This design was run with a modified .lib file in place of the original IHP SG13G2 PDK's. Gate delays, capacitances and power were changed (see the excerpt below), so these are not the results of the original IHP SG13G2. The PDK's .lef, .gds and wire RC files are unchanged.

File: config.mk
export PLATFORM = ihp-sg13g2
export DESIGN_NAME = bcd_seq_converter_flat
export DESIGN_NICKNAME = d
export VERILOG_FILES = /design/src/rtl/bcd_seq_if.sv /design/src/rtl/bcd_seq_converter.sv /design/src/flat_wrapper.sv
export SDC_FILE = /design/constraint.sdc
export NUM_CORES = 1
export LEC_CHECK = 0
export BUFFER_PORTS_ARGS = -buffer_cell sg13g2_buf_4
export CORE_MARGIN = 17
export CORE_UTILIZATION = 53
export CTS_BUF_LIST = sg13g2_buf_8
export CTS_CLUSTER_SIZE = 4
export DETAILED_ROUTE_END_ITERATION = 7
export LIB_FILES = /design/modified/sg13g2_stdcell_typ_1p20V_25C.lib
export PLACE_DENSITY = 0.82
export RECOVER_POWER = 50
export SETUP_SLACK_MARGIN = 0.3
export SLEW_MARGIN = 10
export SYNTH_ARGS = -nofsm -noshare
export SYNTH_HDL_FRONTEND = slang
export SYNTH_SLANG_ARGS = --single-unit
File: constraint.sdc
create_clock -name clk -period 0.8 [get_ports clk]
set_input_delay 0.08 -clock clk [delete_from_list [all_inputs] [get_ports clk]]
set_output_delay 0.08 -clock clk [all_outputs]
set_load 0.1 [all_outputs]
File: src/rtl/bcd_seq_if.sv
// Start/busy/done handshake and result bus for the sequential binary-to-BCD converter.
interface bcd_seq_if #(
  parameter int BIN_W  = 8,
  parameter int DIGITS = 3
);
  logic                  start;
  logic [BIN_W-1:0]      num;
  logic                  busy;
  logic                  done;
  logic [4*DIGITS-1:0]   bcd;

  modport master (output start, num, input busy, done, bcd);
  modport slave  (input start, num, output busy, done, bcd);
endinterface

File: src/rtl/bcd_seq_converter.sv
// Multi-cycle double-dabble binary-to-BCD converter: one adjust/shift datapath
// reused for every operand bit, sequenced by a three-state FSM.
//
//   state  | meaning
//   IDLE   | waiting for start; bcd holds the last result
//   ADJUST | add 3 to every scratch digit >= 5
//   SHIFT  | shift {scr, bin_sr} left one bit; finish when the last bit is in
module bcd_seq_converter #(
  parameter int BIN_W  = 8,
  parameter int DIGITS = 3
) (
  input  logic     clk,
  input  logic     rst_n,
  bcd_seq_if.slave bus
);
  localparam int CNT_W = $clog2(BIN_W + 1);
  localparam int SCR_W = 4 * DIGITS;

  typedef enum logic [1:0] {
    IDLE   = 2'd0,
    ADJUST = 2'd1,
    SHIFT  = 2'd2
  } state_t;

  state_t                  state, state_nxt;
  logic [BIN_W-1:0]        bin_sr, bin_sr_nxt;
  logic [SCR_W-1:0]        scr, scr_nxt, scr_adj;
  logic [CNT_W-1:0]        cnt, cnt_nxt;
  logic                    busy_q, busy_nxt;
  logic                    done_q, done_nxt;
  logic [SCR_W-1:0]        bcd_q, bcd_nxt;
  logic [SCR_W+BIN_W-1:0]  shifted;
  logic                    scr_ok;

  always_ff @(posedge clk or negedge rst_n) begin
    if (!rst_n) begin
      state  <= IDLE;
      bin_sr <= '0;
      scr    <= '0;
      cnt    <= '0;
      busy_q <= 1'b0;
      done_q <= 1'b0;
      bcd_q  <= '0;
    end else begin
      state  <= state_nxt;
      bin_sr <= bin_sr_nxt;
      scr    <= scr_nxt;
      cnt    <= cnt_nxt;
      busy_q <= busy_nxt;
      done_q <= done_nxt;
      bcd_q  <= bcd_nxt;
    end
  end

  // Per-digit add-3; the 4-bit add never carries because inputs are 5..9.
  always_comb begin
    scr_adj = scr;
    for (int k = 0; k < DIGITS; k++) begin
      if (scr[4*k +: 4] >= 4'd5) begin
        scr_adj[4*k +: 4] = scr[4*k +: 4] + 4'd3;
      end
    end
  end

  assign shifted = {scr, bin_sr} << 1;

  always_comb begin
    state_nxt  = state;
    bin_sr_nxt = bin_sr;
    scr_nxt    = scr;
    cnt_nxt    = cnt;
    busy_nxt   = busy_q;
    done_nxt   = 1'b0;
    bcd_nxt    = bcd_q;
    case (state)
      IDLE: begin
        if (bus.start) begin
          bin_sr_nxt = bus.num;
          scr_nxt    = '0;
          cnt_nxt    = CNT_W'(BIN_W);
          busy_nxt   = 1'b1;
          state_nxt  = ADJUST;
        end
      end
      ADJUST: begin
        scr_nxt   = scr_adj;
        state_nxt = SHIFT;
      end
      SHIFT: begin
        {scr_nxt, bin_sr_nxt} = shifted;
        cnt_nxt = cnt - CNT_W'(1);
        if (cnt == CNT_W'(1)) begin
          bcd_nxt   = shifted[SCR_W+BIN_W-1:BIN_W];
          done_nxt  = 1'b1;
          busy_nxt  = 1'b0;
          state_nxt = IDLE;
        end else begin
          state_nxt = ADJUST;
        end
      end
      default: state_nxt = IDLE;
    endcase
  end

  assign bus.busy = busy_q;
  assign bus.done = done_q;
  assign bus.bcd  = bcd_q;

  always_comb begin
    scr_ok = 1'b1;
    for (int k = 0; k < DIGITS; k++) begin
      if (scr[4*k +: 4] > 4'd9) scr_ok = 1'b0;
    end
  end

  // A digit above 9 after a shift means the add-3 step or DIGITS sizing is wrong.
  a_scr_digits: assert property (@(posedge clk) disable iff (!rst_n)
    (state == SHIFT) |=> scr_ok);
endmodule

File: src/flat_wrapper.sv
// flat-port wrapper written by rule: the top's interface ports become plain ports
module bcd_seq_converter_flat 
#(
  parameter int BIN_W  = 8,
  parameter int DIGITS = 3
)
  (clk, rst_n, bus_start, bus_num, bus_busy, bus_done, bus_bcd);
  bcd_seq_if #(.BIN_W(BIN_W), .DIGITS(DIGITS)) bus_i ();
  input  logic clk;
  input  logic rst_n;
  input wire logic [$bits(bus_i.start)-1:0] bus_start;
  input wire logic [$bits(bus_i.num)-1:0] bus_num;
  output wire logic [$bits(bus_i.busy)-1:0] bus_busy;
  output wire logic [$bits(bus_i.done)-1:0] bus_done;
  output wire logic [$bits(bus_i.bcd)-1:0] bus_bcd;
  assign bus_i.start = bus_start;
  assign bus_i.num = bus_num;
  assign bus_busy = bus_i.busy;
  assign bus_done = bus_i.done;
  assign bus_bcd = bus_i.bcd;
  bcd_seq_converter #(.BIN_W(BIN_W), .DIGITS(DIGITS)) u_core (.clk(clk), .rst_n(rst_n), .bus(bus_i));
endmodule
File: ihp-sg13g2_excerpts/config.mk
# Some lines of ihp-sg13g2/config.mk
# A value set with ?= is a default, which the design's own settings replace.
export DONT_USE_CELLS += \
sg13g2_lgcp_1 \
sg13g2_sighold \
sg13g2_slgcp_1 \
sg13g2_dfrbp_2
export MIN_ROUTING_LAYER    ?= Metal2
export MAX_ROUTING_LAYER    ?= Metal5
File: ihp-sg13g2_excerpts/tech.lef
# Some lines of ihp-sg13g2/lef/sg13g2_tech.lef
LAYER Metal2
  TYPE ROUTING ;
  DIRECTION VERTICAL ;
  PITCH 0.48 ;
  WIDTH 0.20 ;
END Metal2
LAYER Metal3
  TYPE ROUTING ;
  DIRECTION HORIZONTAL ;
  PITCH 0.42 ;
  WIDTH 0.20 ;
END Metal3
LAYER Metal4
  TYPE ROUTING ;
  DIRECTION VERTICAL ;
  PITCH 0.48 ;
  WIDTH 0.20 ;
END Metal4
LAYER Metal5
  TYPE ROUTING ;
  DIRECTION HORIZONTAL ;
  PITCH 0.42 ;
  WIDTH 0.20 ;
END Metal5
# Some lines of ihp-sg13g2/lef/sg13g2_stdcell.lef
SITE CoreSite
  CLASS CORE ;
  SIZE 0.48 BY 3.78 ;
END CoreSite
File: ihp-sg13g2_excerpts/setRC.tcl
# Some lines of ihp-sg13g2/setRC.tcl
# kohm/um and pF/um, for estimates until the routed wires are extracted.
set_layer_rc -layer Metal2 -resistance 2.53519E-03 -capacitance 1.69121E-04
set_layer_rc -layer Metal3 -resistance 1.54329E-03 -capacitance 1.82832E-04
set_layer_rc -layer Metal4 -resistance 6.31424E-04 -capacitance 1.66454E-04
set_layer_rc -layer Metal5 -resistance 6.84051E-04 -capacitance 8.57431E-05
set_wire_rc -signal -resistance 2.07259E-03 -capacitance 1.73072E-04
set_wire_rc -clock -resistance 2.48603E-03 -capacitance 1.44812E-04
File: ihp-sg13g2_excerpts/modified/cells.lib
/* modified .lib: these are not the original PDK's values */
/* An excerpt, not the whole library; the values are the modified ones that the flow read. It holds,
   for a selection of cell families, the type with the most instances after synthesis of run 1. Some
   cells of the worst setup path after synthesis of run 1 are included. Some of that path's arcs
   have their delay table, with only the index points near the path's slews and loads. Of an arc's
   conditions, only those that set its delay on the path are kept. The other tables are samples, cut
   to their first index points. Other cells, attributes and tables are omitted. */
/* /design/modified/sg13g2_stdcell_typ_1p20V_25C.lib (modified) */
library (sg13g2_stdcell_typ_1p20V_25C) {
  delay_model : table_lookup;
  capacitive_load_unit (1,pf);
  leakage_power_unit : "1pW";
  time_unit : "1ns";
  voltage_unit : "1V";
  nom_voltage : 1.2;
  power_lut_template (POWER_7x7ds1) {
    variable_1 : input_transition_time;
    variable_2 : total_output_net_capacitance;
  }
  lu_table_template (TIMING_DELAY_7x7ds1) {
    variable_1 : input_net_transition;
    variable_2 : total_output_net_capacitance;
  }
  power_lut_template (passive_POWER_7x1ds1) {
    variable_1 : input_transition_time;
  }
  cell (sg13g2_a22oi_1) {
    area : 10.8486;
    cell_leakage_power : 83.319;
    pin (Y) {
      direction : "output";
      function : "!((A1*A2)+(B1*B2))";
      timing () {
        related_pin : "A1";
        timing_sense : negative_unate;
        timing_type : combinational;
        cell_rise (TIMING_DELAY_7x7ds1) {
          index_1 ("0.0186, 0.0966, 0.174");
          index_2 ("0.001, 0.0234");
          values ( \
            "0.037312, 0.128029", \
            "0.0565993, 0.151011", \
            "0.0680688, 0.17014" \
          );
        }
      }
      internal_power () {
        related_pin : "B2";
        rise_power (POWER_7x7ds1) {
          index_1 ("0.0186, 0.0966");
          index_2 ("0.001, 0.0234");
          values ( \
            "0.00304233, 0.00332961", \
            "0.002731, 0.00306377" \
          );
        }
      }
    }
    pin (A1) {
      direction : "input";
      capacitance : 0.00391055;
      rise_capacitance : 0.00388152;
      fall_capacitance : 0.00393958;
    }
    pin (A2) {
      direction : "input";
      capacitance : 0.00390057;
      rise_capacitance : 0.0039653;
      fall_capacitance : 0.00383586;
    }
    pin (B1) {
      direction : "input";
      capacitance : 0.00382772;
      rise_capacitance : 0.00400056;
      fall_capacitance : 0.00365488;
    }
    pin (B2) {
      direction : "input";
      capacitance : 0.00379939;
      rise_capacitance : 0.00387928;
      fall_capacitance : 0.00371952;
    }
  }
  cell (sg13g2_and4_1) {
    area : 14.5152;
    cell_leakage_power : 65.3209;
    pin (X) {
      direction : "output";
      function : "(A*B*C*D)";
      timing () {
        related_pin : "A";
        timing_sense : positive_unate;
        timing_type : combinational;
        cell_rise (TIMING_DELAY_7x7ds1) {
          index_1 ("0.0186, 0.0966");
          index_2 ("0.001, 0.0234, 0.039");
          values ( \
            "0.10468, 0.180918, 0.222841", \
            "0.132351, 0.20922, 0.251068" \
          );
        }
      }
    }
    pin (A) {
      direction : "input";
      capacitance : 0.00255935;
      rise_capacitance : 0.00254491;
      fall_capacitance : 0.00257379;
    }
    pin (B) {
      direction : "input";
      capacitance : 0.00269545;
      rise_capacitance : 0.00273268;
      fall_capacitance : 0.00265821;
    }
    pin (C) {
      direction : "input";
      capacitance : 0.00269049;
      rise_capacitance : 0.00273777;
      fall_capacitance : 0.0026432;
    }
    pin (D) {
      direction : "input";
      capacitance : 0.00269908;
      rise_capacitance : 0.00275656;
      fall_capacitance : 0.00264159;
    }
  }
  cell (sg13g2_buf_2) {
    area : 9.072;
    cell_leakage_power : 99.8498;
    pin (X) {
      direction : "output";
      function : "A";
    }
    pin (A) {
      direction : "input";
      capacitance : 0.00285499;
      rise_capacitance : 0.00290267;
      fall_capacitance : 0.00280732;
    }
  }
  cell (sg13g2_buf_8) {
    area : 23.5872;
    pin (X) {
      direction : "output";
      function : "A";
      timing () {
        related_pin : "A";
        timing_sense : positive_unate;
        timing_type : combinational;
        cell_fall (TIMING_DELAY_7x7ds1) {
          index_1 ("0.0186, 0.0966");
          index_2 ("0.001, 0.1872, 0.312");
          values ( \
            "0.0630408, 0.128584, 0.164302", \
            "0.100198, 0.166951, 0.202729" \
          );
        }
      }
    }
    pin (A) {
      direction : "input";
      capacitance : 0.0093367;
      rise_capacitance : 0.00949265;
      fall_capacitance : 0.00918076;
    }
  }
  cell (sg13g2_dfrbpq_1) {
    area : 48.9888;
    cell_leakage_power : 219.522;
    pin (Q) {
      direction : "output";
      function : "IQ";
      timing () {
        related_pin : "CLK";
        timing_sense : non_unate;
        timing_type : rising_edge;
        cell_rise (TIMING_DELAY_7x7ds1) {
          index_1 ("0.0186, 0.0966");
          index_2 ("0.001, 0.0234, 0.039");
          values ( \
            "0.123486, 0.175029, 0.209249", \
            "0.153168, 0.205165, 0.239476" \
          );
        }
      }
    }
    pin (CLK) {
      direction : "input";
      capacitance : 0.00390525;
      rise_capacitance : 0.00418678;
      fall_capacitance : 0.00357679;
      internal_power () {
        rise_power (passive_POWER_7x1ds1) {
          index_1 ("0.0186, 0.0966");
          values ( \
            "0.019111, 0.0184427" \
          );
        }
      }
    }
    pin (D) {
      direction : "input";
      capacitance : 0.00200166;
      rise_capacitance : 0.00198744;
      fall_capacitance : 0.00201591;
    }
    pin (RESET_B) {
      direction : "input";
      capacitance : 0.00717219;
      rise_capacitance : 0.00718619;
      fall_capacitance : 0.00716052;
    }
    ff (IQ,IQN) {
      clear : "RESET_B'";
      clocked_on : "CLK";
      next_state : "D";
    }
  }
  cell (sg13g2_inv_1) {
    area : 5.4432;
    cell_leakage_power : 30.8716;
    pin (Y) {
      direction : "output";
      function : "!(A)";
    }
    pin (A) {
      direction : "input";
      capacitance : 0.00312552;
      rise_capacitance : 0.00318193;
      fall_capacitance : 0.00306912;
    }
  }
  cell (sg13g2_inv_4) {
    area : 10.8864;
    pin (Y) {
      direction : "output";
      function : "!(A)";
      timing () {
        related_pin : "A";
        timing_sense : negative_unate;
        timing_type : combinational;
        cell_fall (TIMING_DELAY_7x7ds1) {
          index_1 ("0.0186, 0.0966");
          index_2 ("0.001, 0.0936, 0.156");
          values ( \
            "0.0151261, 0.0670663, 0.099457", \
            "0.0297417, 0.10944, 0.144676" \
          );
        }
      }
    }
    pin (A) {
      direction : "input";
      capacitance : 0.012231;
      rise_capacitance : 0.0124503;
      fall_capacitance : 0.0120116;
    }
  }
  cell (sg13g2_mux2_1) {
    area : 18.144;
    cell_leakage_power : 130.56;
    pin (X) {
      direction : "output";
      function : "(!S*A0)+(S*A1)";
      timing () {
        related_pin : "S";
        timing_sense : negative_unate;
        timing_type : combinational;
        when : "(A0 * !A1)";
        cell_rise (TIMING_DELAY_7x7ds1) {
          index_1 ("0.0186, 0.0966, 0.174");
          index_2 ("0.001, 0.0234, 0.039");
          values ( \
            "0.0774265, 0.123819, 0.153086", \
            "0.0997382, 0.1462, 0.175477", \
            "0.113614, 0.160058, 0.189282" \
          );
        }
      }
    }
    pin (A0) {
      direction : "input";
      capacitance : 0.00350349;
      rise_capacitance : 0.00355699;
      fall_capacitance : 0.00344998;
    }
    pin (A1) {
      direction : "input";
      capacitance : 0.00363461;
      rise_capacitance : 0.00368789;
      fall_capacitance : 0.00358132;
    }
    pin (S) {
      direction : "input";
      capacitance : 0.00636339;
      rise_capacitance : 0.0064217;
      fall_capacitance : 0.00630508;
    }
  }
  cell (sg13g2_nand2_1) {
    area : 7.2576;
    cell_leakage_power : 30.0609;
    pin (Y) {
      direction : "output";
      function : "!(A*B)";
    }
    pin (A) {
      direction : "input";
      capacitance : 0.00320338;
      rise_capacitance : 0.00324968;
      fall_capacitance : 0.00315708;
    }
    pin (B) {
      direction : "input";
      capacitance : 0.00330571;
      rise_capacitance : 0.00343659;
      fall_capacitance : 0.00317482;
    }
  }
  cell (sg13g2_nand2_2) {
    area : 10.8864;
    pin (Y) {
      direction : "output";
      function : "!(A*B)";
      timing () {
        related_pin : "A";
        timing_sense : negative_unate;
        timing_type : combinational;
        cell_fall (TIMING_DELAY_7x7ds1) {
          index_1 ("0.0186, 0.0966, 0.174, 0.3294");
          index_2 ("0.001, 0.0468");
          values ( \
            "0.0149899, 0.069383", \
            "0.0262787, 0.0917379", \
            "0.0326481, 0.111155", \
            "0.0412212, 0.141705" \
          );
        }
      }
    }
    pin (A) {
      direction : "input";
      capacitance : 0.0062067;
      rise_capacitance : 0.00630948;
      fall_capacitance : 0.00610392;
    }
    pin (B) {
      direction : "input";
      capacitance : 0.00634157;
      rise_capacitance : 0.00660706;
      fall_capacitance : 0.00607608;
    }
  }
  cell (sg13g2_nor2_1) {
    area : 7.2576;
    cell_leakage_power : 52.2418;
    pin (Y) {
      direction : "output";
      function : "!(A+B)";
    }
    pin (A) {
      direction : "input";
      capacitance : 0.00437858;
      rise_capacitance : 0.00433754;
      fall_capacitance : 0.00441962;
    }
    pin (B) {
      direction : "input";
      capacitance : 0.00420345;
      rise_capacitance : 0.00430959;
      fall_capacitance : 0.00409729;
    }
  }
  cell (sg13g2_nor4_2) {
    area : 21.7728;
    pin (Y) {
      direction : "output";
      function : "!(A+B+C+D)";
      timing () {
        related_pin : "A";
        timing_sense : negative_unate;
        timing_type : combinational;
        cell_rise (TIMING_DELAY_7x7ds1) {
          index_1 ("0.0186, 0.0966");
          index_2 ("0.001, 0.0468");
          values ( \
            "0.105644, 0.366808", \
            "0.129827, 0.391514" \
          );
        }
      }
    }
    pin (A) {
      direction : "input";
      capacitance : 0.00829279;
      rise_capacitance : 0.00819698;
      fall_capacitance : 0.00838858;
    }
    pin (B) {
      direction : "input";
      capacitance : 0.00823271;
      rise_capacitance : 0.00820773;
      fall_capacitance : 0.00825768;
    }
    pin (C) {
      direction : "input";
      capacitance : 0.00816777;
      rise_capacitance : 0.00820822;
      fall_capacitance : 0.00812732;
    }
    pin (D) {
      direction : "input";
      capacitance : 0.00796892;
      rise_capacitance : 0.0082349;
      fall_capacitance : 0.00770293;
    }
  }
  cell (sg13g2_o21ai_1) {
    area : 9.072;
    cell_leakage_power : 67.1192;
    pin (Y) {
      direction : "output";
      function : "!((A1+A2)*B1)";
      timing () {
        related_pin : "A1";
        timing_sense : negative_unate;
        timing_type : combinational;
        cell_rise (TIMING_DELAY_7x7ds1) {
          index_1 ("0.0186, 0.0966");
          index_2 ("0.001, 0.0234, 0.039");
          values ( \
            "0.0648363, 0.216918, 0.321054", \
            "0.0924879, 0.248351, 0.352762" \
          );
        }
      }
      internal_power () {
        related_pin : "B1";
        rise_power (POWER_7x7ds1) {
          index_1 ("0.0186, 0.0966");
          index_2 ("0.001, 0.0234");
          values ( \
            "0.00184697, 0.00240706", \
            "0.00167971, 0.00214965" \
          );
        }
      }
    }
    pin (A1) {
      direction : "input";
      capacitance : 0.00333783;
      rise_capacitance : 0.00342954;
      fall_capacitance : 0.00324613;
    }
    pin (A2) {
      direction : "input";
      capacitance : 0.00330719;
      rise_capacitance : 0.00349226;
      fall_capacitance : 0.00312212;
    }
    pin (B1) {
      direction : "input";
      capacitance : 0.00317753;
      rise_capacitance : 0.00326662;
      fall_capacitance : 0.00308844;
    }
  }
  cell (sg13g2_or2_1) {
    area : 9.072;
    cell_leakage_power : 71.2349;
    pin (X) {
      direction : "output";
      function : "(A+B)";
      timing () {
        related_pin : "A";
        timing_sense : positive_unate;
        timing_type : combinational;
        cell_rise (TIMING_DELAY_7x7ds1) {
          index_1 ("0.0186, 0.0966");
          index_2 ("0.001, 0.0234");
          values ( \
            "0.040584, 0.0880855", \
            "0.0673419, 0.11522" \
          );
        }
      }
    }
    pin (A) {
      direction : "input";
      capacitance : 0.00241938;
      rise_capacitance : 0.00241011;
      fall_capacitance : 0.00242863;
    }
    pin (B) {
      direction : "input";
      capacitance : 0.00225118;
      rise_capacitance : 0.00230198;
      fall_capacitance : 0.00220036;
    }
  }
  cell (sg13g2_xnor2_1) {
    area : 14.5152;
    cell_leakage_power : 132.442;
    pin (Y) {
      direction : "output";
      function : "!(A^B)";
      timing () {
        related_pin : "A";
        timing_sense : non_unate;
        timing_type : combinational;
        cell_rise (TIMING_DELAY_7x7ds1) {
          index_1 ("0.0186, 0.0966, 0.174");
          index_2 ("0.001, 0.0234");
          values ( \
            "0.0495005, 0.169638", \
            "0.0745634, 0.198911", \
            "0.090133, 0.224194" \
          );
        }
      }
    }
    pin (A) {
      direction : "input";
      capacitance : 0.00584666;
      rise_capacitance : 0.00588118;
      fall_capacitance : 0.00581214;
    }
    pin (B) {
      direction : "input";
      capacitance : 0.00529184;
      rise_capacitance : 0.00531399;
      fall_capacitance : 0.00526969;
    }
  }
}
The following results are with the modified .lib, not the original.
# Word-level counts from Yosys, hierarchy flattened
# Cells that the tools add are included.
dict set report op_classes {
  n_reduce_logical 9
  addsub 4
  n_mux 17
  n_eq_ne 8
  n_lt_le_gt_ge 3
}
# operator count
set op_table {}
lappend op_table {{12-bit case mux with 3 select lines} 1}
lappend op_table {{4-bit two-way mux} 4}
lappend op_table {{8-bit case mux with 2 select lines} 1}
lappend op_table {{4-bit by 2-bit adder with 4-bit output (second input constant)} 3}
lappend op_table {{4-bit by 3-bit greater-or-equal comparator with 1-bit output (second input constant)} 3}
lappend op_table {{12-bit two-way mux} 1}
lappend op_table {{3-bit AND reduction} 4}
lappend op_table {{8-bit two-way mux} 1}
lappend op_table {{2-bit by 1-bit inequality test with 1-bit output (second input constant)} 4}
lappend op_table {{4-bit case mux with 2 select lines} 1}
lappend op_table {{2-bit case mux with 3 select lines} 1}
lappend op_table {{1-bit two-way mux} 5}
lappend op_table {{4-bit by 1-bit equality test with 1-bit output (second input constant)} 1}
lappend op_table {{2-bit AND reduction} 2}
lappend op_table {{4-bit by 1-bit subtractor with 4-bit output (second input constant)} 1}
lappend op_table {{3-bit nonzero test} 1}
lappend op_table {{2-bit by 1-bit equality test with 1-bit output (second input constant)} 1}
lappend op_table {{2-bit equality test (second input constant)} 1}
lappend op_table {{2-bit logical NOT} 1}
lappend op_table {{2-bit two-way mux} 1}
lappend op_table {{2-bit inequality test (second input constant)} 1}
lappend op_table {{1-bit case mux with 2 select lines} 1}
lappend op_table {{2-bit nonzero test} 1}
dict set report word_totals {
  input_bits 11
  elab_cells 50
  out_inout_bits 14
  register_bits 40
}

# Depth between registers and ports, before layout
# Gate-level depths: netlist of run 1.
dict set report logic_depth {
  ltp_word 3
  mapped_depth 6
  depth_no_buf 4
}

# Worst setup path after synthesis of run 1
# No wires, ideal clock.
dict set report synth_timing {
  kind {register to register}
  from {reg u_core.cnt[0]}
  to {reg u_core.bcd_q[10] (netlist: u_core.bus.bcd[10])}
  setup_ns 0.094
  setup_slack_ns 0.052
  path_stages_with_launch 6
  period_less_slack_ns 0.748
  arrival_time_ns 0.654
  path_cell_list {dfrbpq_1 > inv_4 > nor4_2 > nand2_2 > buf_8 > mux2_1}
}
dict set report synth_between {
  elab_chain_len 2
}
# element line
set synth_rtl {}
lappend synth_rtl {{from (decl)} bcd_seq_converter.sv:28} ;# logic [CNT_W-1:0] cnt, cnt_nxt;
lappend synth_rtl {{from (signal assigned)} bcd_seq_converter.sv:48} ;# cnt <= cnt_nxt;
lappend synth_rtl {{4-bit by 1-bit equality test with 1-bit output} bcd_seq_converter.sv:92} ;# if (cnt == CNT_W'(1)) begin
lappend synth_rtl {{2-bit AND reduction (no line)} --}
lappend synth_rtl {{to (signal assigned)} bcd_seq_converter.sv:51} ;# bcd_q <= bcd_nxt;
lappend synth_rtl {{to (decl)} bcd_seq_converter.sv:31} ;# logic [SCR_W-1:0] bcd_q, bcd_nxt;
# No other way between the ends.
# A chain may end at the register's enable or synchronous reset.

# Worst setup path in the final report of run 1
dict set report layout_timing {
  from {reg u_core.state[0]}
  to {reg u_core.cnt[0]}
}
dict set report layout_between {
  elab_chain_len 3
}
# element line
set layout_rtl {}
lappend layout_rtl {{from (decl)} bcd_seq_converter.sv:25} ;# state_t state, state_nxt;
lappend layout_rtl {{from (signal assigned)} bcd_seq_converter.sv:45} ;# state <= state_nxt;
lappend layout_rtl {{2-bit equality test or 2-bit logical NOT (tied branches)} bcd_seq_converter.sv:75} ;# case (state)
lappend layout_rtl {{2-bit nonzero test (no line) or 2-bit inequality test (tied branches)} --}
lappend layout_rtl {{2-bit AND reduction (no line)} --}
# Several ways; a longest one is shown, not always the timed one.

# Cells and area after synthesis of run 1, for the excerpt's cell types
# cell count total_area_um2
set synth_cells_by_type {}
lappend synth_cells_by_type {dfrbpq_1 40 1959.6}
lappend synth_cells_by_type {o21ai_1 21 190.5}
lappend synth_cells_by_type {a22oi_1 16 173.6}
lappend synth_cells_by_type {nor2_1 16 116.1}
lappend synth_cells_by_type {inv_1 12 65.3}
lappend synth_cells_by_type {nand2_1 11 79.8}
lappend synth_cells_by_type {mux2_1 9 163.3}
lappend synth_cells_by_type {buf_2 8 72.6}
lappend synth_cells_by_type {xnor2_1 4 58.1}
lappend synth_cells_by_type {buf_8 3 70.8}
lappend synth_cells_by_type {or2_1 3 27.2}
lappend synth_cells_by_type {nor4_2 1 21.8}
lappend synth_cells_by_type {and4_1 1 14.5}
lappend synth_cells_by_type {inv_4 1 10.9}
lappend synth_cells_by_type {nand2_2 1 10.9}
lappend synth_cells_by_type {{types not in the excerpt (15)} 64 709.4}
lappend synth_cells_by_type {{all cells} 211 3744.3}

# Slew, load and delay along the worst setup path after synthesis of run 1
# No wires, ideal clock.
dict set report synth_path_start {
  kind {register to register}
  launch_clock_arrival_ns 0.0000
}
# cell arc edges input_transition_ns fanout load_pF arc_delay_ns
set synth_arcs {}
lappend synth_arcs {dfrbpq_1 CLK->Q rise->rise 0.0000 4 0.0224 0.1656}
lappend synth_arcs {inv_4 A->Y rise->fall 0.0785 3 0.0148 0.0372}
lappend synth_arcs {nor4_2 A->Y fall->rise 0.0256 3 0.0141 0.1826}
lappend synth_arcs {nand2_2 A->Y rise->fall 0.1718 4 0.0281 0.0786}
lappend synth_arcs {buf_8 A->X fall->fall 0.0628 10 0.0598 0.1050}
lappend synth_arcs {mux2_1 S->X fall->rise 0.0389 1 0.0020 0.0853}
dict set report synth_capture {
  arrival_time_ns 0.6543
  t_required_ns 0.7063
  setup_slack_ns 0.0520
}

The following results are with the modified .lib, not the original.
==> impl_metrics.env, run 1 <==
export IMPL_drt_initial_drc_count=124
export IMPL_cts_root_buffer="buf_8"
export IMPL_cap_violations=0
export IMPL_antenna_found_initial=0
export IMPL_clk_pin_slew_worst_paths_ps=30
export IMPL_fmax_mhz=1370
export IMPL_comb_power_share=0.396
export IMPL_track_usage=0.0859
export IMPL_seq_power_share=0.489
export IMPL_power_frac_clock=0.115
export IMPL_io_buffers=24
export IMPL_wl_per_cell_um=29.7
export IMPL_finalNonFillerCells=298
export IMPL_drv_slew=0
export IMPL_hold_class="primary input to flip-flop"
export IMPL_avgViaCountPerCell=6.63
export IMPL_status="completed"
export IMPL_core_area_um2=6630
export IMPL_vias=1976
export IMPL_cpPeakStageDelay_ps=180
export IMPL_yosys_area_top_type_share=0.523
export IMPL_cts_buffer_depth=2
export IMPL_hold_violations=0
export IMPL_ys_warn_count=1
export IMPL_dieArea_um2=13900
export IMPL_synth_largest_area_cell="dfrbpq_1"
export IMPL_cp_max_fo=8
export IMPL_fill_cells=209
export IMPL_insertion_delay_ps=180
export IMPL_routabilityCongestion=0.459
export IMPL_setup_tns_ps=0
export IMPL_dp_cells=253
export IMPL_p_sw_uw=4340
export IMPL_wl_um=8860
export IMPL_worst_setup_path_start_kind="flip-flop"
export IMPL_slowest_stage="dfrbpq_2"
export IMPL_die_y_um=118
export IMPL_ys_flop_type="dfrbpq_1"
export IMPL_power_leakage_uw=0.0709
export IMPL_synth_area_um2=3740
export IMPL_path_class="flip-flop to flip-flop"
export IMPL_total_power_uw=15800
export IMPL_grt_pass1_vias=1934
export IMPL_synth_seq_area_share=0.523
export IMPL_taps=0
export IMPL_timing_slew_headroom=0.880
export IMPL_syn2layout_area_growth_pct=45.1
export IMPL_worstMarginPinSlew_ps=302
export IMPL_cp_end_kind="flip-flop"
export IMPL_powerDensity_nw_per_um2=2910
export IMPL_power_internal_uw=11500
export IMPL_fin_crit_ps=730
export IMPL_fin_util=0.820
export IMPL_antenna_diode_count=0
export IMPL_setup_violations_final=0
export IMPL_num_io_pins=25
export IMPL_grt_overflow_total=0
export IMPL_antenna_left=0
export IMPL_die_w_um=118
export IMPL_worstPathCellList="buf_8 > nor2_2 > buf_1 > o21ai_1"
export IMPL_dpl_hpwl_um=4620
export IMPL_hold_slack_ps=84.1
export IMPL_drcViolationCount=0
export IMPL_syn_area_per_cell_um2=17.7
export IMPL_drv_fanout=0
export IMPL_fin_crit_sh=0.912
export IMPL_cts_sinks=40
export IMPL_ir_drop_mv=12.3
export IMPL_drive_above_1_share=0.389
export IMPL_rsz0062_at_grt="yes"
export IMPL_netlist_instances=211
export IMPL_cts_buffers=9
export IMPL_cts_tree="built"
export IMPL_yosysUniqueCellTypes=30
export IMPL_drtPass1Iterations=4
export IMPL_synth_seq_cells=40
export IMPL_skew_ps=4.82
export IMPL_rows=21
export IMPL_ys_top_cells_by_area="dfrbpq_1 (52%), o21ai_1 (5.1%), a221oi_1 (4.7%), a22oi_1 (4.6%), mux2_1 (4.4%)"
export IMPL_grt_max_degree=9
export IMPL_swShare=0.274
export IMPL_start_util=0.565
export IMPL_synth_nets=222
export IMPL_grt_pass1_wl_um=12900
export IMPL_crit_required_ps=880
export IMPL_nNetsFinal=304
export IMPL_h_tree_depth=3
export IMPL_cp_arrival_ps=800
## power groups by stage
stage	combinational (uW)	clock (uW)	sequential, uW
2_1_floorplan	3380	0	8110
3_3_place_gp	4230	0	7490
3_5_place_dp	4310	0	7510
4_1_cts	5920	1790	7680
5_1_grt	6600	1910	7810
6_report	6270	1820	7740
## cell type report
| cell class | instances | area (um2) | area share |
|---|---|---|---|
| sequential | 40 | 2000 | 0.367 |
| multi-input combinational | 142 | 1630 | 0.301 |
| timing repair buffer | 87 | 1470 | 0.270 |
| clock buffer | 9 | 212 | 0.0391 |
| inverter | 13 | 87.1 | 0.0160 |
| clock inverter | 7 | 38.1 | 0.00701 |
## cell families after synthesis
group,count (synthesis),synth area share
compound gates,67,0.191
mux,12,0.0596
buf+inv,29,0.0722
flops,40,0.523
simple gates,59,0.138
xor+xnor,4,0.0155
## cell usage in the layout (no fill, tap or decap), drive strengths merged
cell type	n
xnor2	4
or2	4
nand2b	1
mux2	12
nor4	2
and4	1
a21oi	14
and2	1
buf	96
a221oi	12
a22oi	16
nor2	16
o21ai	21
a21o	4
inv	20
nand2	12
dfrbpq	40
nand3	1
nor2b	14
nor3	6
or3	1
## synth_stat cells (4+ instances only)
| cell | instances |
|---|---|
| dfrbpq_1 | 40 |
| o21ai_1 | 21 |
| a22oi_1 | 16 |
| nor2_1 | 16 |
| a21oi_1 | 14 |
| nor2b_1 | 13 |
| a221oi_1 | 12 |
| inv_1 | 12 |
| nand2_1 | 11 |
| mux2_1 | 9 |
| buf_2 | 8 |
| nor3_1 | 6 |
| a21o_1 | 4 |
| xnor2_1 | 4 |
## routing by layer
layer	share of wire	global-route usage	vias to the layer above	wire [um]
Metal4	0.078	0.0112	5	687
Metal3	0.37	0.116	102	3240
Metal2	0.55	0.233	914	4890
Metal5	0.0041	0	-	36
Metal1	-	-	955	-
## sequential cells by signal (all words and copies together), names as in the netlist
signal	count
u_core.bus.busy	1
u_core.cnt	4
u_core.bus.done	1
u_core.bin_sr	8
u_core.scr	12
u_core.state	2
u_core.bus.bcd	12
## worst max-delay path: cells and delay by family, from the launching register on
kind,cells,cell delay [ps]
buf+inv,2,230
flops,1,180
simple gates,1,130
compound gates,1,90
## timing repair
action / 4_1_cts / 5_1_grt
cloned: 0 / 0
gates resized for setup: 67 / 11
hold buffers: 0 / 0
pin swaps: 6 / 10
setup endpoints to repair: 54 / 53
setup buffers: 22 / 7
## metrics by stage
stage	setup WS, ps	instance area (um2)
after floorplan	94.0	4160
after global placement	68.6	4350
after detailed placement	43.8	4350
after CTS	93.8	5380
after global routing	28.6	5430
final	70.1	5430
## final timing paths
path	start	to	slack, ps	cells after the start
worst min-delay path	bus_num[5]	u_core.bin_sr[5]	80	3
worst min register to register	u_core.bin_sr[2]	u_core.bin_sr[2]	230	2
worst max-delay path	u_core.state[0]	u_core.cnt[0]	70	4
min in group asynchronous	rst_n	u_core.bus.bcd[7]	230	1
max in group asynchronous	rst_n	u_core.cnt[3]	210	2
worst max register to register	u_core.state[0]	u_core.cnt[0]	70	4
(Power assumes the default switching activity.)
==> inputs of run 2 (changes only) <==
--- a/config.mk
+++ b/config.mk
@@ -16,5 +16,5 @@
 export RECOVER_POWER = 50
 export SETUP_SLACK_MARGIN = 0.3
-export SLEW_MARGIN = 10
+export SLEW_MARGIN = 30
 export SYNTH_ARGS = -nofsm -noshare
 export SYNTH_HDL_FRONTEND = slang
==> constraint.sdc (replaced) <==
create_clock -name clk -period 0.8 [get_ports clk]
set_input_delay 0.16 -clock clk [delete_from_list [all_inputs] [get_ports clk]]
set_output_delay 0.16 -clock clk [all_outputs]
set_load 0.1 [all_outputs]
The following results are with the modified .lib, not the original.
==> run 2 against run 1 <==
  * Worst setup slack worse by 44 ps
  * First-iteration DRC count is 44% higher
  * Count of clock-buffer cells in the layout stayed put
  * Final cell count stayed put
  * Utilization is 0.55 points higher
  * Combinational power grew 4.1%
  * Fmax shrank 5.7%
==> impl_metrics.env, run 2 (synthesized netlist as in run 1, its figures left out) <==
export IMPL_rsz0062_at_grt="yes"
export IMPL_timing_rr_start="u_core.state[1]"
export IMPL_clk_pin_slew_worst_paths_ps=30
export IMPL_taps=0
export IMPL_reg2regPathDepth=6
export IMPL_ir_drop_mv=30.5
export IMPL_setup_tns_ps=0
export IMPL_io_buffers=24
export IMPL_crit_start="u_core.state[1]"
export IMPL_skew_ps=3.99
export IMPL_worst_setup_path_start_kind="flip-flop"
export IMPL_route_metal4_wl_um=777
export IMPL_insertion_delay_ps=180
export IMPL_dpl_hpwl_um=4930
export IMPL_dieArea_um2=13900
export IMPL_fin_ws_ps=25.8
export IMPL_core_area_um2=6630
export IMPL_grt_overflow_total=0
export IMPL_grt_max_degree=9
export IMPL_start_util=0.565
export IMPL_cts_buffer_depth=2
export IMPL_routed_top_layer="Metal4"
export IMPL_track_usage=0.0846
export IMPL_vias=1999
export IMPL_design_area_um2=5470
export IMPL_hold_violations=0
export IMPL_metal2_length_um=5210
export IMPL_avgViaCountPerCell=6.71
export IMPL_routabilityCongestion=0.467
export IMPL_status="completed"
export IMPL_hold_slack_ps=174
export IMPL_ff2ff_setup_slack_ps=30
export IMPL_h_tree_depth=3
export IMPL_fin_util=0.825
export IMPL_final_common_cell="buf_1"
export IMPL_cts_buffers=9
export IMPL_drcViolationCount=0
export IMPL_cts_sinks=40
export IMPL_nNetsFinal=305
export IMPL_wl_um=9650
export IMPL_grt_pass1_wl_um=12800
export IMPL_die_w_um=118
export IMPL_powerDensity_nw_per_um2=2940
export IMPL_r2r_end="u_core.scr[8]"
export IMPL_wl_per_cell_um=32.4
export IMPL_metal3_length_um=3670
export IMPL_drv_fanout=0
export IMPL_setup_violations_final=0
export IMPL_antenna_diode_count=0
export IMPL_worstMarginPinSlew_ps=309
export IMPL_drive_above_1_share=0.386
export IMPL_cap_violations=0
export IMPL_timing_slew_headroom=0.877
export IMPL_cp_max_fo=8
export IMPL_die_y_um=118
export IMPL_syn2layout_area_growth_pct=46.1
export IMPL_power_leakage_uw=0.0694
export IMPL_place_area_um2=4350
export IMPL_drv_slew=0
export IMPL_antenna_left=0
export IMPL_dp_slack_ps=17.6
export IMPL_path_class="flip-flop to flip-flop"
export IMPL_fin_crit_sh=0.968
export IMPL_grt_pass1_vias=1935
export IMPL_fill_cells=221
export IMPL_drtPass1Iterations=4
export IMPL_cts_root_buffer="buf_8"
export IMPL_final_cell_mix="buf_1 (38), buf_8 (25), dfrbpq_1 (23)"
export IMPL_cp_arrival_ps=860
export IMPL_crit_end="u_core.scr[8]"
export IMPL_fmax_mhz=1290
export IMPL_cts_tree="built"
export IMPL_num_io_pins=25
export IMPL_hold_class="primary input to flip-flop"
export IMPL_antenna_found_initial=0
export IMPL_hold_buffers=0
export IMPL_crit_required_ps=880
export IMPL_fin_crit_ps=774
export IMPL_rows=21
export IMPL_drt_initial_drc_count=179
export IMPL_cp_end_kind="flip-flop"
==> run 2: changes by cell type in the layout (fill, tap and decap cells not counted), sizes merged <==
cell and delta:
inv -1, buf +1
==> run 2: where the power goes <==
| part | switching [uW] | internal [uW] |
|---|---|---|
| logic | 2940 | 3590 |
| clock network | 706 | 1110 |
| registers | 885 | 6870 |
| total | 4530 | 11600 |
==> run 2: worst min path at each step <==
stage	from	to	depth (start not counted)
after global routing	bus_num[0]	u_core.bin_sr[0]	3
after global placement	u_core.bin_sr[3]	u_core.bin_sr[3]	2
after CTS	bus_num[5]	u_core.bin_sr[5]	3
after detailed placement	u_core.bin_sr[4]	u_core.bin_sr[4]	2
final	bus_num[0]	u_core.bin_sr[0]	3
after floorplan	u_core.bin_sr[1]	u_core.bin_sr[1]	2
==> run 2: metal layers <==
layer   track usage  vias up
Metal1            -      958
Metal2        0.236      947
Metal3        0.116       94
Metal4      0.00204        0
Metal5            0        -
==> run 2: metrics by stage <==
step                      power, uW  std cells
after floorplan               11300        211
after global placement        11700        251
after detailed placement      11900        251
after CTS                     15000        285
after global routing          16600        298
final                         16100        298
==> run 2: cell type report <==
| cell class | instances | area [um2] | area share |
|---|---|---|---|
| Sequential cell | 40 | 1990 | 0.364 |
| Multi-Input combinational cell | 142 | 1630 | 0.299 |
| Timing Repair Buffer | 88 | 1500 | 0.274 |
| Clock buffer | 9 | 212 | 0.0388 |
| Inverter | 13 | 103 | 0.0189 |
| Clock inverter | 6 | 32.7 | 0.00597 |
==> run 2: what timing repair did <==
| action | CTS | global route |
|---|---|---|
| pin swaps | 6 | 6 |
| hold endpoints to repair | 0 | 0 |
| setup endpoints to repair | 54 | 54 |
| gates resized for setup | 51 | 20 |
| setup buffers | 19 | 13 |
==> run 2: critical path, stage by stage (launching register included) <==
cell and delay, ps:
dfrbpq_2 210, buf_4 120, buf_8 80, buf_8 80, nor2_2 30, a221oi_1 110
a21oi_1 50
==> inputs of run 3 (changes only) <==
==> constraint.sdc (replaced) <==
create_clock -name clk -period 0.8 [get_ports clk]
set_input_delay 0.12 -clock clk [delete_from_list [all_inputs] [get_ports clk]]
set_output_delay 0.12 -clock clk [all_outputs]
set_load 0.1 [all_outputs]
The following results are with the modified .lib, not the original.
==> run 3 against run 2 <==
  * Cell area increased by 0.60%
  * Die area did not move
  * Worst setup slack worse by 11 ps
  * Wire length fell by 6.7%
  * Sequential share of layout area down 0.15 points
  * Final cell count increased by 2.0%
  * First-iteration DRC count decreased by 16%
  * Count of clock-buffer cells in the layout is the same
  * Sequential cell count is the same
  * Fmax decreased by 1.4%
  * Clock skew is 0.95 ps higher
  * Largest cell class unchanged
  * Highest routed layer unchanged
==> impl_metrics.env, run 3 (synthesized netlist as in run 1, its figures left out) <==
export IMPL_fin_crit_sh=0.981
export IMPL_cts_buffer_depth=2
export IMPL_fin_ws_ps=15.1
export IMPL_final_common_cell="buf_1"
export IMPL_seqCellArea_um2=1990
export IMPL_cts_buffers=9
export IMPL_wl_um=9010
export IMPL_io_buffers=24
export IMPL_dieArea_um2=13900
export IMPL_dp_slack_ps=41.1
export IMPL_power_leakage_uw=0.0702
export IMPL_ir_drop_mv=29.9
export IMPL_cts_tree="built"
export IMPL_fin_crit_ps=785
export IMPL_vias=1984
export IMPL_hold_violations=0
export IMPL_antenna_diode_count=0
export IMPL_rows=21
export IMPL_antenna_found_initial=0
export IMPL_fill_cells=201
export IMPL_cp_end_kind="flip-flop"
export IMPL_powerDensity_nw_per_um2=2910
export IMPL_place_area_um2=4350
export IMPL_grt_pass1_vias=2007
export IMPL_rsz0062_at_grt="yes"
export IMPL_drive_above_1_share=0.398
export IMPL_grt_overflow_total=0
export IMPL_final_cell_mix="buf_1 (41), o21ai_1 (21), dfrbpq_1 (21)"
export IMPL_dpl_hpwl_um=4580
export IMPL_drt_initial_drc_count=151
export IMPL_setup_violations_final=0
export IMPL_insertion_delay_ps=180
export IMPL_multi_input_area_um2=1650
export IMPL_fmax_mhz=1270
export IMPL_crit_required_ps=890
export IMPL_hold_buffers=0
export IMPL_grt_pass1_wl_um=13500
export IMPL_cap_violations=0
export IMPL_cts_root_buffer="buf_8"
export IMPL_core_area_um2=6630
export IMPL_worst_setup_path_start_kind="flip-flop"
export IMPL_die_w_um=118
export IMPL_drv_slew=0
export IMPL_cp_arrival_ps=870
export IMPL_start_util=0.565
export IMPL_avgViaCountPerCell=6.53
export IMPL_track_usage=0.0897
export IMPL_num_io_pins=25
export IMPL_hold_class="primary input to flip-flop"
export IMPL_clk_pin_slew_worst_paths_ps=30
export IMPL_skew_ps=4.94
export IMPL_drcViolationCount=0
export IMPL_timing_slew_headroom=0.882
export IMPL_status="completed"
export IMPL_antenna_left=0
export IMPL_design_area_um2=5500
export IMPL_taps=0
export IMPL_path_class="flip-flop to flip-flop"
export IMPL_cp_max_fo=6
export IMPL_worstMarginPinSlew_ps=296
export IMPL_wl_per_cell_um=29.6
export IMPL_routabilityCongestion=0.468
export IMPL_drtPass1Iterations=4
export IMPL_cts_sinks=40
export IMPL_h_tree_depth=3
export IMPL_drv_fanout=0
export IMPL_grt_max_degree=9
export IMPL_syn2layout_area_growth_pct=46.9
export IMPL_die_y_um=118
export IMPL_nNetsFinal=310
run 3: metrics by stage:
step                total power (uW)  hold slack [ps]  cells  utilization  setup TNS (ps)
floorplan                      11300              197    211            -               0
global placement               11700              219    250        0.657               0
detailed placement             11800              222    250        0.657               0
CTS                            15500              115    297        0.822               0
global route                   16500              123    304        0.830           -6.29
finish                         16000              129    304        0.830               0
run 3: where the power goes:
part           switching, uW  internal, uW
registers                795          6870
logic                   2930          3610
clock network            693          1120
total                   4420         11600
run 3: critical path: stages, from the launching register on:
cell and delay, ps:
dfrbpq_2 180, buf_8 100, buf_16 80, nor3_2 120, xnor2_1 140, a21oi_1 60
run 3: timing repair:
action	CTS	global route
pin swaps	16	11
endpoints found under the setup margin	54	54
gates resized for setup	74	11
setup buffers	31	7
run 3: final timing paths:
check / from / endpoint / slack, ps / cells past startpoint
setup / recovery: u_core.state[1] / u_core.scr[1] / 20 / 5
hold / removal: bus_num[5] / u_core.bin_sr[5] / 130 / 3
hold reg to reg: u_core.bin_sr[4] / u_core.bin_sr[4] / 230 / 2
setup reg to reg: u_core.state[1] / u_core.scr[1] / 20 / 5
max in group asynchronous: rst_n / u_core.scr[0] / 180 / 2
min in group asynchronous: rst_n / u_core.state[1] / 270 / 1
run 3: final cells by class:
class | instances | share of cell area
Timing Repair Buffer | 93 | 0.274
Inverter | 13 | 0.0181
Clock buffer | 9 | 0.0386
Sequential cell | 40 | 0.362
Multi-Input combinational cell | 142 | 0.300
Clock inverter | 7 | 0.00692
run 3: metal layers:
layer,global-route usage,up-vias,routed length (um)
Metal3,0.120,95,3440
Metal5,0,-,0
Metal2,0.244,916,4950
Metal1,-,973,-
Metal4,0.0126,0,619
